<file path="config.mk">
export PLATFORM = ihp-sg13g2
export DESIGN_NAME = keypad_operand_entry
export DESIGN_NICKNAME = d
export VERILOG_FILES = /design/src/rtl/keypad_operand_entry.sv
export SDC_FILE = /design/constraint.sdc
export NUM_CORES = 1
export LEC_CHECK = 0
export BUFFER_PORTS_ARGS = -buffer_cell sg13g2_buf_2
export CAP_MARGIN = 20
export CORE_MARGIN = 24
export CORE_UTILIZATION = 35
export DETAILED_ROUTE_END_ITERATION = 10
export PLACE_DENSITY = 0.51
export SETUP_SLACK_MARGIN = 0.05
export SKIP_LAST_GASP = 1
export SLEW_MARGIN = 20
export SYNTH_ARGS = -nofsm -noshare
export SYNTH_HDL_FRONTEND = slang
export SYNTH_SLANG_ARGS = --single-unit
</file>
<file path="constraint.sdc">
create_clock -name iCLK -period 4.8 [get_ports iCLK]
set_input_delay 0 -clock iCLK [delete_from_list [all_inputs] [get_ports iCLK]]
set_output_delay 0 -clock iCLK [all_outputs]
set_load 0.01 [all_outputs]
</file>
<file path="src/rtl/keypad_operand_entry.sv">
// Keypad front end: folds decimal key codes into two saturating binary operands plus an opcode,
// then offers {A, B, OP} downstream. Optional backspace key enabled by KEYPAD_BACKSPACE_EN.
module keypad_operand_entry #(
    parameter int DIGITS  = 2,
    parameter int MAX_VAL = 99,
    parameter int W       = 7
) (
    input  logic         iCLK,
    input  logic         iRST,
    input  logic         iKEY_VALID,
    input  logic [4:0]   iKEY_CODE,
    output logic         oKEY_READY,
    output logic [W-1:0] oA,
    output logic [W-1:0] oB,
    output logic [1:0]   oOP,
    output logic         oVALID,
    input  logic         iRES_READY,
    output logic [1:0]   oSTATE,
    output logic         oERR
);

    localparam int CW = (DIGITS < 1) ? 1 : $clog2(DIGITS + 1);
    localparam logic [W+3:0] TEN_WIDE = (W + 4)'(10);
    localparam logic [W+3:0] MAX_WIDE = (W + 4)'(MAX_VAL);
    localparam logic [CW-1:0] CNT_FULL = CW'(DIGITS);

    typedef enum logic [1:0] {
        S_A   = 2'b00,
        S_B   = 2'b01,
        S_OUT = 2'b10
    } state_t;

    state_t        r_state;
    logic [W-1:0]  r_a;
    logic [W-1:0]  r_b;
    logic [1:0]    r_op;
    logic [CW-1:0] r_cnt_a;
    logic [CW-1:0] r_cnt_b;
    logic          r_valid;
    logic          r_err;

    logic          w_key_fire;
    logic          w_is_digit;
    logic          w_is_oper;
    logic [W-1:0]  w_cur;
    logic [CW-1:0] w_cnt;
    logic          w_full;
    logic [W+3:0]  w_wide;
    logic [W-1:0]  w_clamp;
    logic          w_div0;

    assign w_key_fire = iKEY_VALID & oKEY_READY;
    assign w_is_digit = (iKEY_CODE < 5'd10);
    assign w_is_oper  = (iKEY_CODE >= 5'd10) && (iKEY_CODE <= 5'd13);

    // Operand currently being typed: A while in S_A, B otherwise.
    assign w_cur  = (r_state == S_B) ? r_b : r_a;
    assign w_cnt  = (r_state == S_B) ? r_cnt_b : r_cnt_a;
    assign w_full = (w_cnt >= CNT_FULL);

    // Widened so value*10 + digit cannot wrap before saturating at MAX_VAL.
    assign w_wide  = ({4'b0000, w_cur} * TEN_WIDE) + {{W{1'b0}}, iKEY_CODE[3:0]};
    assign w_clamp = (w_wide > MAX_WIDE) ? MAX_WIDE[W-1:0] : w_wide[W-1:0];
    assign w_div0  = (r_op == 2'b11) && (r_b == '0);

`ifdef KEYPAD_BACKSPACE_EN
    logic [W-1:0] w_bs;
    assign w_bs = w_cur / W'(10);
`endif

    always_ff @(posedge iCLK or posedge iRST) begin
        if (iRST) begin
            r_state <= S_A;
            r_a     <= '0;
            r_b     <= '0;
            r_op    <= 2'b00;
            r_cnt_a <= '0;
            r_cnt_b <= '0;
            r_valid <= 1'b0;
            r_err   <= 1'b0;
        end else begin
            r_err <= 1'b0;
            case (r_state)
                S_A, S_B: begin
                    if (w_key_fire) begin
                        if (w_is_digit) begin
                            if (w_full) begin
                                r_err <= 1'b1;
                            end else if (r_state == S_A) begin
                                r_a     <= w_clamp;
                                r_cnt_a <= r_cnt_a + CW'(1);
                            end else begin
                                r_b     <= w_clamp;
                                r_cnt_b <= r_cnt_b + CW'(1);
                            end
                        end else if (w_is_oper) begin
                            r_op <= 2'(iKEY_CODE - 5'd10);
                            if (r_state == S_A) begin
                                r_b     <= '0;
                                r_cnt_b <= '0;
                                r_state <= S_B;
                            end
                        end else if (iKEY_CODE == 5'd14) begin
                            if (r_state == S_B) begin
                                if (w_div0) begin
                                    r_err <= 1'b1;
                                end else begin
                                    r_state <= S_OUT;
                                    r_valid <= 1'b1;
                                end
                            end
                        end else if (iKEY_CODE == 5'd15) begin
                            r_state <= S_A;
                            r_a     <= '0;
                            r_b     <= '0;
                            r_op    <= 2'b00;
                            r_cnt_a <= '0;
                            r_cnt_b <= '0;
                            r_valid <= 1'b0;
`ifdef KEYPAD_BACKSPACE_EN
                        end else if (iKEY_CODE == 5'd16) begin
                            // An empty operand ignores backspace silently.
                            if (w_cnt != '0) begin
                                if (r_state == S_A) begin
                                    r_a     <= w_bs;
                                    r_cnt_a <= r_cnt_a - CW'(1);
                                end else begin
                                    r_b     <= w_bs;
                                    r_cnt_b <= r_cnt_b - CW'(1);
                                end
                            end
`endif
                        end
                    end
                end
                S_OUT: begin
                    // Operands stay frozen until the result stage takes them.
                    if (iRES_READY) begin
                        r_state <= S_A;
                        r_a     <= '0;
                        r_b     <= '0;
                        r_cnt_a <= '0;
                        r_cnt_b <= '0;
                        r_valid <= 1'b0;
                    end
                end
                default: begin
                    r_state <= S_A;
                    r_valid <= 1'b0;
                end
            endcase
        end
    end

    assign oKEY_READY = (r_state != S_OUT);
    assign oA         = r_a;
    assign oB         = r_b;
    assign oOP        = r_op;
    assign oVALID     = r_valid;
    assign oSTATE     = r_state;
    assign oERR       = r_err;

endmodule

</file>
; After elaboration in Yosys (flattened, before gate mapping)
; Index checks and enable logic that the tools add are counted.
[totals]
register_bits = 24
inputBits = 9
out_inout_bits = 21
wordCells = 120
[classes]
addsub = 4
n_mul = 1
order_cmp = 5
n_eq_ne = 27
muxes = 61
n_bitwise = 2
reduce_logical = 12
[op_table]
columns = op, count
row1 = $mux 7, 16
row2 = $mux 2, 23
row3 = $ne 3x3->1 const B, 10
row4 = $pmux 7 s2, 2
row5 = $ne 4x4->1 const B, 6
row6 = $mux 1, 16
row7 = $reduce_and 8->1, 2
row8 = $reduce_and 7->1, 2
row9 = $ne 2x2->1 const B, 6
row10 = $pmux 2 s2, 3
row11 = $add 11x4->11, 1
row12 = $gt 11x7->1 const B, 1
row13 = $eq 5x4->1 const B, 2
row14 = $mul 7x3->10 const B, 1
row15 = $logic_not 7->1, 1
row16 = $ge 5x4->1 const B, 1
row17 = $le 5x4->1 const B, 1
row18 = $lt 5x4->1 const B, 1
row19 = $reduce_and 5->1, 1
row20 = $add 2x1->2 const B, 2
row21 = $eq 2x2->1 const B, 2
row22 = $reduce_bool 2->1, 2
row23 = $eq 2x1->1 const B, 1
row24 = $ge 2x2->1 const B, 1
row25 = other kinds (7), 8

; Logic depth before layout (Yosys ltp)
; Gate-level depths: netlist (run 1).
[depth]
ltp_word = 11
mapped_depth = 11
mapped_depth_nobuf = 8

; Worst setup path after synthesis (run 1)
; OpenSTA, ideal clock, no wires.
[synth_path]
path_type = register to register
from = register r_state[0] (netlist: oSTATE[0])
to = register r_a[2] (netlist: oA[2])
arrival_time_ns = 1.594
required_time_ns = 4.678
setup_slack_ns = 3.084
stages_incl_launch_ff = 8
cell_sequence = dfrbpq_1 nor2b_2 mux2_1 a221oi_1 nand4_1 a221oi_1 or3_2 o21ai_1
[synth_between]
elab_chain_len = 11
[synth_rtl]
columns = element, line
row1 = start: declaration, 33  ; state_t r_state;
row2 = start signal: assignment, 73  ; r_state <= S_A;
row3 = start signal: assignment, 101  ; r_state <= S_B;
row4 = start signal: assignment, 108  ; r_state <= S_OUT;
row5 = $eq 2x1->1, "57, 58, 83"
row6 = $mux 7, 57  ; assign w_cur = (r_state == S_B) ? r_b : r_a;
row7 = $mul 7x3->10, 62  ; assign w_wide = ({4'b0000, w_cur} * TEN_WIDE) + {{W{1'b0}}, iKEY_CODE[3:0]};
row8 = $add 11x4->11, 62
row9 = $gt 11x7->1, 63  ; assign w_clamp = (w_wide > MAX_WIDE) ? MAX_WIDE[W-1:0] : w_wide[W-1:0];
row10 = $mux 7, 63
row11 = $mux 7, 89  ; end else if (r_state == S_A) begin
row12 = $mux 7, 87  ; if (w_full) begin
row13 = $mux 7, 86  ; if (w_is_digit) begin
row14 = $mux 7, 85  ; if (w_key_fire) begin
row15 = $pmux 7 s2, 83  ; case (r_state)
row16 = end signal: assignment, 90  ; r_a <= w_clamp;
row17 = end: declaration, 34  ; logic [W-1:0] r_a;
; Several ways; a longest one is shown, not always the timed one. The select of a mux whose other input is x is not followed.
; A chain may end at the register's enable or synchronous reset.

; Worst setup path in the final report (run 1)
[layout_path]
from = register r_state[0] (netlist: oSTATE[0])
to = register r_b[4] (netlist: oB[4])
[layout_between]
elab_chain_len = 11
[layout_rtl]
columns = element, line
row1 = $eq 2x1->1, "57, 58, 83"
row2 = $mux 7, 57
row3 = $mul 7x3->10, 62
row4 = $add 11x4->11, 62
row5 = $gt 11x7->1, 63
row6 = $mux 7, 63
row7 = $mux 7, 89
row8 = $mux 7, 87
row9 = $mux 7, 86
row10 = $mux 7, 85
row11 = $pmux 7 s2, 83
row12 = end signal: assignment, 93  ; r_b <= w_clamp;
row13 = end: declaration, 35  ; logic [W-1:0] r_b;
; Several ways; a longest one is shown, not always the timed one. The select of a mux whose other input is x is not followed.

==> flow_summary.json, run 1 <==
{
  "ant_nets": 0,
  "placed_cells": 294,
  "kind_of_cell_adding_the_most_delay_to_the_critical_path": "compound AO/OA/AOI/OAI gates",
  "initial_drc_count": 103,
  "min_delay_path_class": "input pin to flop",
  "layout_overhead_on_the_synthesized_area_pct": 8.916,
  "synthesis.instances": 263,
  "synth.cell_area_um2": 3582,
  "clock_sinks": 24,
  "critPathBufInv": 0,
  "vias": 1951,
  "drv_cap": 0,
  "crit_fanout": 8,
  "cts_hold_buf": 1,
  "netSwitchingFraction": 0.3976,
  "p_int_w": 0.0006356,
  "p_seq_frac": 0.406,
  "yosys.cell_types.count": 34,
  "fin_worst_skew_ns": 0.007177,
  "finalHoldViolCount": 0,
  "setup_viol_count_final": 0,
  "worstSetupStartpointType": "flop",
  "clock_path_buffers": 2,
  "wire_per_inst_um": 27.88,
  "syn-mean-instance-area_um2": 13.62,
  "boundaryPins": 30,
  "ir_worst_vdd_mv": 1.468,
  "remaining_drc_errors": 0,
  "achievable-frequency_mhz": 454.1,
  "first_pass_grt_wire_length_um": 13130,
  "gp_congestion": 0.4891,
  "share_clk_of_total_power": 0.078,
  "synth-seq-area-share": 0.3283,
  "net_count_synth": 272,
  "final_total_pwr_w": 0.001056,
  "critPathMostFrequentCell": "a221oi_1",
  "cts-buffers-inserted": 5,
  "number_of_antenna_violations_at_the_first_check_in_global_routing": 0,
  "final-max-slew-violation-count": 0,
  "final_net_count": 311,
  "crit_path_arrival_time_ns": 2.27,
  "total_negative_setup_slack_ns": 0,
  "grt_usage": 0.05326,
  "dp_hpwl_um": 6688,
  "totalWireLength_um": 8365,
  "drt_pre_antenna_iters": 4,
  "slew-limit-headroom": 0.8191,
  "max_fanout_violation_count": 0,
  "initial_utilization": 0.3615,
  "cts_tree": "built",
  "cts-root-buf": "buf_4",
  "tightestPinTransition_ns": 0.4536,
  "stdcell_count": 300,
  "cts.htree.levels": 2,
  "design.core.area_um2": 9907,
  "yosysWarnings": 1,
  "setup.worst_path.end_class": "flop",
  "taps": 0,
  "power.density_nw_per_um2": 270.7,
  "port-buffer-count": 29,
  "chipWidth_um": 149.2,
  "worst_path_largest_cell_delay_ns": 0.42,
  "global_route.overflow_total": 0,
  "crit_required_ns": 4.87,
  "critical-path-slowest-cell": "a221oi_1",
  "result_of_the_run": "completed",
  "timing.final.crit_share": 0.4588,
  "via_count_of_the_first_global_routing_pass": 1967,
  "period_minus_slack_ns": 2.202,
  "num_antenna_cells": 0,
  "skew_pair_late_insertion_delay_ns": 0.20,
  "worst_setup_hold_path_clk_slew_ns": 0.05,
  "ys_seq_elements": 24,
  "grt_setup_unrepaired": "no",
  "viasPerCell": 6.503,
  "postCtsResizedCells": 0,
  "power_frac_comb": 0.516,
  "critPathKind": "flop to flop",
  "layout-drive-gt1-share": 0.1433,
  "grt_start_max_net_pins": 9,
  "std_cell_rows": 26,
  "fin_hold_ws_ns": 0.01713,
  "post-cts-setup-buffers": 0,
  "crit_chain": "nor2b_2 -> mux2_1 -> a221oi_1 -> nand4_1 -> a221oi_1 -> or3_2 -> o21ai_1",
  "chipHeight_um": 149.2,
  "switching_power_w": 0.0004198,
  "utilization_after_layout": 0.3938,
  "static-leakage-power_nw": 384.5,
  "dieArea_um2": 22250
}
## final cells by class
class                      instances  area [um^2]
fill                             660         6006
clock buffer                       5        72.58
timing repair buffer              44        381.0
sequential                        24         1176
multi-input combinational        212         2190
inverter                          15        81.65
## tightest hold or removal path, delay by kind of cell
family / cells / cell delay, ns
AO/OA/AOI/OAI: 1 / 0.05
buffers and inverters: 1 / 0.06
AND/OR/NAND/NOR: 1 / 0.07
## routing by layer
| metal | wire (um) | part of all wire | vias to the layer above | GRT usage |
|---|---|---|---|---|
| Metal5 | 18 | 0.0022 | - | 0 |
| Metal4 | 153 | 0.018 | 6 | 0 |
| Metal3 | 3553 | 0.42 | 36 | 0.08039 |
| Metal2 | 4639 | 0.55 | 902 | 0.1393 |
| Metal1 | - | - | 1007 | - |
## cell usage in the layout (no fill, tap or decap), types with 2 or more instances in the layout
cell type  instances
nand2_1           34
o21ai_1           32
buf_2             29
dfrbpq_1          24
a21oi_1           21
nor2_1            18
inv_1             15
xnor2_1           15
buf_1             14
nor3_1            12
mux2_1            11
nor2b_1            8
nand3_1            8
a221oi_1           7
or2_1              5
and2_1             5
buf_4              5
mux2_2             4
xor2_1             4
nand2b_1           4
nor4_1             4
a22oi_1            3
nand4_1            3
nand3b_1           3
a21o_1             2
or3_2              2
## metrics by stage
| step | worst slack (ns) | cell area [um^2] |
|---|---|---|
| detailed placement | 2.649 | 3812 |
| floorplan | 3.084 | 3582 |
| global placement | 2.666 | 3812 |
| global route | 2.446 | 3901 |
| finish | 2.598 | 3901 |
| CTS | 2.631 | 3901 |
## registers in the layout, indices dropped and copies added, names as in the netlist
name	count
oA	7
oERR	1
oVALID	1
oB	7
r_cnt_a	2
oSTATE	2
oOP	2
r_cnt_b	2
## final timing paths
kind | slack (ns) | cells past startpoint | endpoint | from
hold / removal | 0.02 | 3 | oSTATE[1]$_DFFE_PP0P_ | iRES_READY
min in group asynchronous | 0.13 | 2 | oB[0]$_DFFE_PP0P_ | iRST
max in group asynchronous | 4.35 | 3 | oA[3]$_DFFE_PP0P_ | iRST
setup reg to reg | 2.60 | 7 | oB[4]$_DFFE_PP0P_ | oSTATE[0]$_DFFE_PP0P_
hold reg to reg | 0.29 | 2 | r_cnt_b[1]$_DFFE_PP0P_ | r_cnt_b[1]$_DFFE_PP0P_
setup / recovery | 2.60 | 7 | oB[4]$_DFFE_PP0P_ | oSTATE[0]$_DFFE_PP0P_
## logic make-up after synthesis
kind of cell           count (synthesis)  synth area share
AND/OR/NAND/NOR                      113            0.2776
AO/OA/AOI/OAI                         65            0.1788
buffers and inverters                 27           0.06029
flip-flops                            24            0.3283
XOR/XNOR                              19           0.07700
multiplexers                          15           0.07802
## power by group through the flow
stage               logic, W  clock network (W)  registers, W
floorplan           0.000397                  0      0.000418
global placement    0.000549                  0      0.000432
detailed placement  0.000543                  0      0.000432
CTS                 0.000547          0.0000846      0.000429
global route        0.000605          0.0000919      0.000437
finish              0.000545          0.0000826      0.000428
## cell usage after synthesis (all sizes together)
cell,number,area share
a221oi,7,0.028
and2,5,0.013
a22oi,3,0.0091
dfrbpq,24,0.33
o21ai,32,0.081
xor2,4,0.016
or4,1,0.0041
nor3,12,0.030
nand4,3,0.0091
buf,12,0.037
mux2,15,0.078
and3,1,0.0035
nand2,34,0.069
nor2b,9,0.024
inv,15,0.023
xnor2,15,0.061
nor4,4,0.012
a21o,2,0.0071
nand3b,3,0.011
nand2b,5,0.014
nor2,18,0.036
or2,6,0.016
and4,1,0.0041
nand3,8,0.020
a21oi,21,0.053
or3,3,0.012
Power figures use the tool's default switching activity.
==> inputs of run 2 (changes only) <==
--- a/config.mk
+++ b/config.mk
@@ -10,7 +10,7 @@
 export CORE_MARGIN = 24
 export CORE_UTILIZATION = 35
 export DETAILED_ROUTE_END_ITERATION = 10
-export PLACE_DENSITY = 0.51
+export PLACE_DENSITY = 0.53
 export SETUP_SLACK_MARGIN = 0.05
 export SKIP_LAST_GASP = 1
 export SLEW_MARGIN = 20
==> constraint.sdc (replaced) <==
create_clock -name iCLK -period 1.9 [get_ports iCLK]
set_input_delay 0 -clock iCLK [delete_from_list [all_inputs] [get_ports iCLK]]
set_output_delay 0 -clock iCLK [all_outputs]
set_load 0.01 [all_outputs]
==> run 2 against run 1 <==
Global-route usage rose by 0.091 points. Worst setup slack got worse by 2.5 ns. Fmax increased by 26%. Non-clock buffer count increased by 23. Sequential cell count stayed put. Highest routed layer is now Metal4. Combinational power increased to 2.8 times the previous value. Critical path depth rose by 3. Routed wire length grew 3.1%. Clock-buffer cell count stayed put. Largest cell class unchanged. Sequential power up 150%. Power grew to 2.7 times the previous value. Cell count is 7.7% higher.
==> flow_summary.json, run 2 (same netlist as run 1, synthesis figures left out) <==
{
  "clock_path_buffers": 2,
  "switching_power_w": 0.001116,
  "worst_r2r_startpoint": "oSTATE[1]$_DFFE_PP0P_",
  "totalWireLength_um": 8627,
  "final_net_count": 334,
  "num_antenna_cells": 0,
  "layout_overhead_on_the_synthesized_area_pct": 14.59,
  "cts_tree": "built",
  "boundaryPins": 30,
  "dieArea_um2": 22250,
  "p_seq_frac": 0.374,
  "design.core.area_um2": 9907,
  "final-max-slew-violation-count": 0,
  "p_int_w": 0.001701,
  "final-seq-area_um2": 1176,
  "ir_worst_vdd_mv": 5.415,
  "initial_drc_count": 188,
  "worst_setup_hold_path_clk_slew_ns": 0.05,
  "remaining_drc_errors": 0,
  "finalHoldViolCount": 0,
  "max_fanout_violation_count": 0,
  "utilization_after_layout": 0.4143,
  "fillCellCount": 651,
  "worstSetupStartpointType": "flop",
  "ant_nets": 0,
  "cts-buffers-inserted": 5,
  "gp_congestion": 0.4845,
  "viasPerCell": 6.347,
  "min_delay_path_class": "input pin to flop",
  "skew_pair_late_insertion_delay_ns": 0.19,
  "setup_viol_count_final": 0,
  "critPathKind": "flop to flop",
  "cts.htree.levels": 2,
  "grt_usage": 0.05417,
  "result_of_the_run": "completed",
  "period_minus_slack_ns": 1.753,
  "crit_required_ns": 1.97,
  "final_total_pwr_w": 0.002817,
  "via_count_of_the_first_global_routing_pass": 2075,
  "crit_fanout": 7,
  "final_cell_mix": "nand2_1, buf_2, o21ai_1",
  "clock_sinks": 24,
  "taps": 0,
  "setup.worst_path.end_class": "flop",
  "power_frac_comb": 0.550,
  "timing.final.crit_share": 0.9226,
  "drt_pre_antenna_iters": 4,
  "grt_start_max_net_pins": 9,
  "fin_hold_ws_ns": 0.01578,
  "global_route.overflow_total": 0,
  "dp_hpwl_um": 6889,
  "netSwitchingFraction": 0.3961,
  "tightestPinTransition_ns": 0.2899,
  "number_of_antenna_violations_at_the_first_check_in_global_routing": 0,
  "wire_per_inst_um": 26.71,
  "cts-root-buf": "buf_4",
  "vias": 2050,
  "chipWidth_um": 149.2,
  "std_cell_rows": 26,
  "placed_area_um2": 3899,
  "layout.cell_area.non_filler_um2": 4104,
  "initial_utilization": 0.3615,
  "static-leakage-power_nw": 376.7,
  "slew-limit-headroom": 0.8844,
  "chipHeight_um": 149.2,
  "layout-drive-gt1-share": 0.1672,
  "multi_input_comb_area_um2": 2203,
  "share_clk_of_total_power": 0.076,
  "worst_hold_startpoint": "iRES_READY",
  "grt_setup_unrepaired": "no",
  "placed_cells": 306,
  "port-buffer-count": 29,
  "power.density_nw_per_um2": 686.4,
  "worstSetupStartpoint": "oSTATE[1]$_DFFE_PP0P_",
  "crit_path_arrival_time_ns": 1.82,
  "first_pass_grt_wire_length_um": 13360,
  "fin_worst_skew_ns": 0.006963,
  "achievable-frequency_mhz": 570.5,
  "drv_cap": 0,
  "stdcell_count": 323
}
run 2: power groups by stage:
stage,Combinational [W],Sequential (W),Clock [W]
6_report,0.00155,0.00105,0.000214
2_1_floorplan,0.00100,0.00106,0
5_1_grt,0.00171,0.00108,0.000235
4_1_cts,0.00149,0.00106,0.000217
3_5_place_dp,0.00145,0.00107,0
3_3_place_gp,0.00146,0.00107,0
run 2: routing by layer:
metal | share of wire | GRT usage | vias up | routed length (um)
Metal1 | - | - | 1059 | -
Metal2 | 0.56 | 0.1391 | 968 | 4794
Metal3 | 0.43 | 0.08376 | 23 | 3729
Metal4 | 0.012 | 0 | 0 | 102
Metal5 | 0 | 0 | - | 0
run 2: path summary, 6_finish.rpt:
check	endpoint	cells after the start	slack [ns]
worst max-delay path	oB[4]$_DFFE_PP0P_	10	0.15
worst min-delay path	oSTATE[1]$_DFFE_PP0P_	3	0.02
worst max register to register	oB[4]$_DFFE_PP0P_	10	0.15
worst min register to register	r_cnt_b[1]$_DFFE_PP0P_	2	0.30
max in group asynchronous	oA[2]$_DFFE_PP0P_	4	1.41
min in group asynchronous	r_cnt_b[1]$_DFFE_PP0P_	2	0.05
run 2: area by class of cell:
| type | instances | area share |
|---|---|---|
| Clock buffer | 5 | 0.01768 |
| Inverter | 15 | 0.01989 |
| Multi-Input combinational cell | 212 | 0.5367 |
| Sequential cell | 24 | 0.2865 |
| Timing Repair Buffer | 67 | 0.1393 |
run 2: worst max-delay path, stage by stage (launching register included):
cell and delay (ns):
dfrbpq_1 0.20, nand2b_2 0.18, buf_1 0.11, mux2_2 0.18
xnor2_1 0.10, a221oi_1 0.22, nor2_1 0.12, a221oi_1 0.17
buf_2 0.16, or3_2 0.12, o21ai_1 0.06
run 2: per-stage QoR:
stage          worst slack (ns)  setup TNS (ns)
4_1_cts                 0.07090               0
2_1_floorplan            0.1839               0
3_3_place_gp           -0.02561        -0.04814
6_report                 0.1470               0
3_5_place_dp           -0.04561        -0.09061
5_1_grt                 0.03950               0
run 2: timing repair:
action                                  4_1_cts  5_1_grt
hold buffers                                  1        0
endpoints found under the setup margin        8       14
gates resized for setup                       2        7
cloned                                        0        0
setup buffers                                 2        9
pin swaps                                     1        3
hold endpoints to repair                      1        0
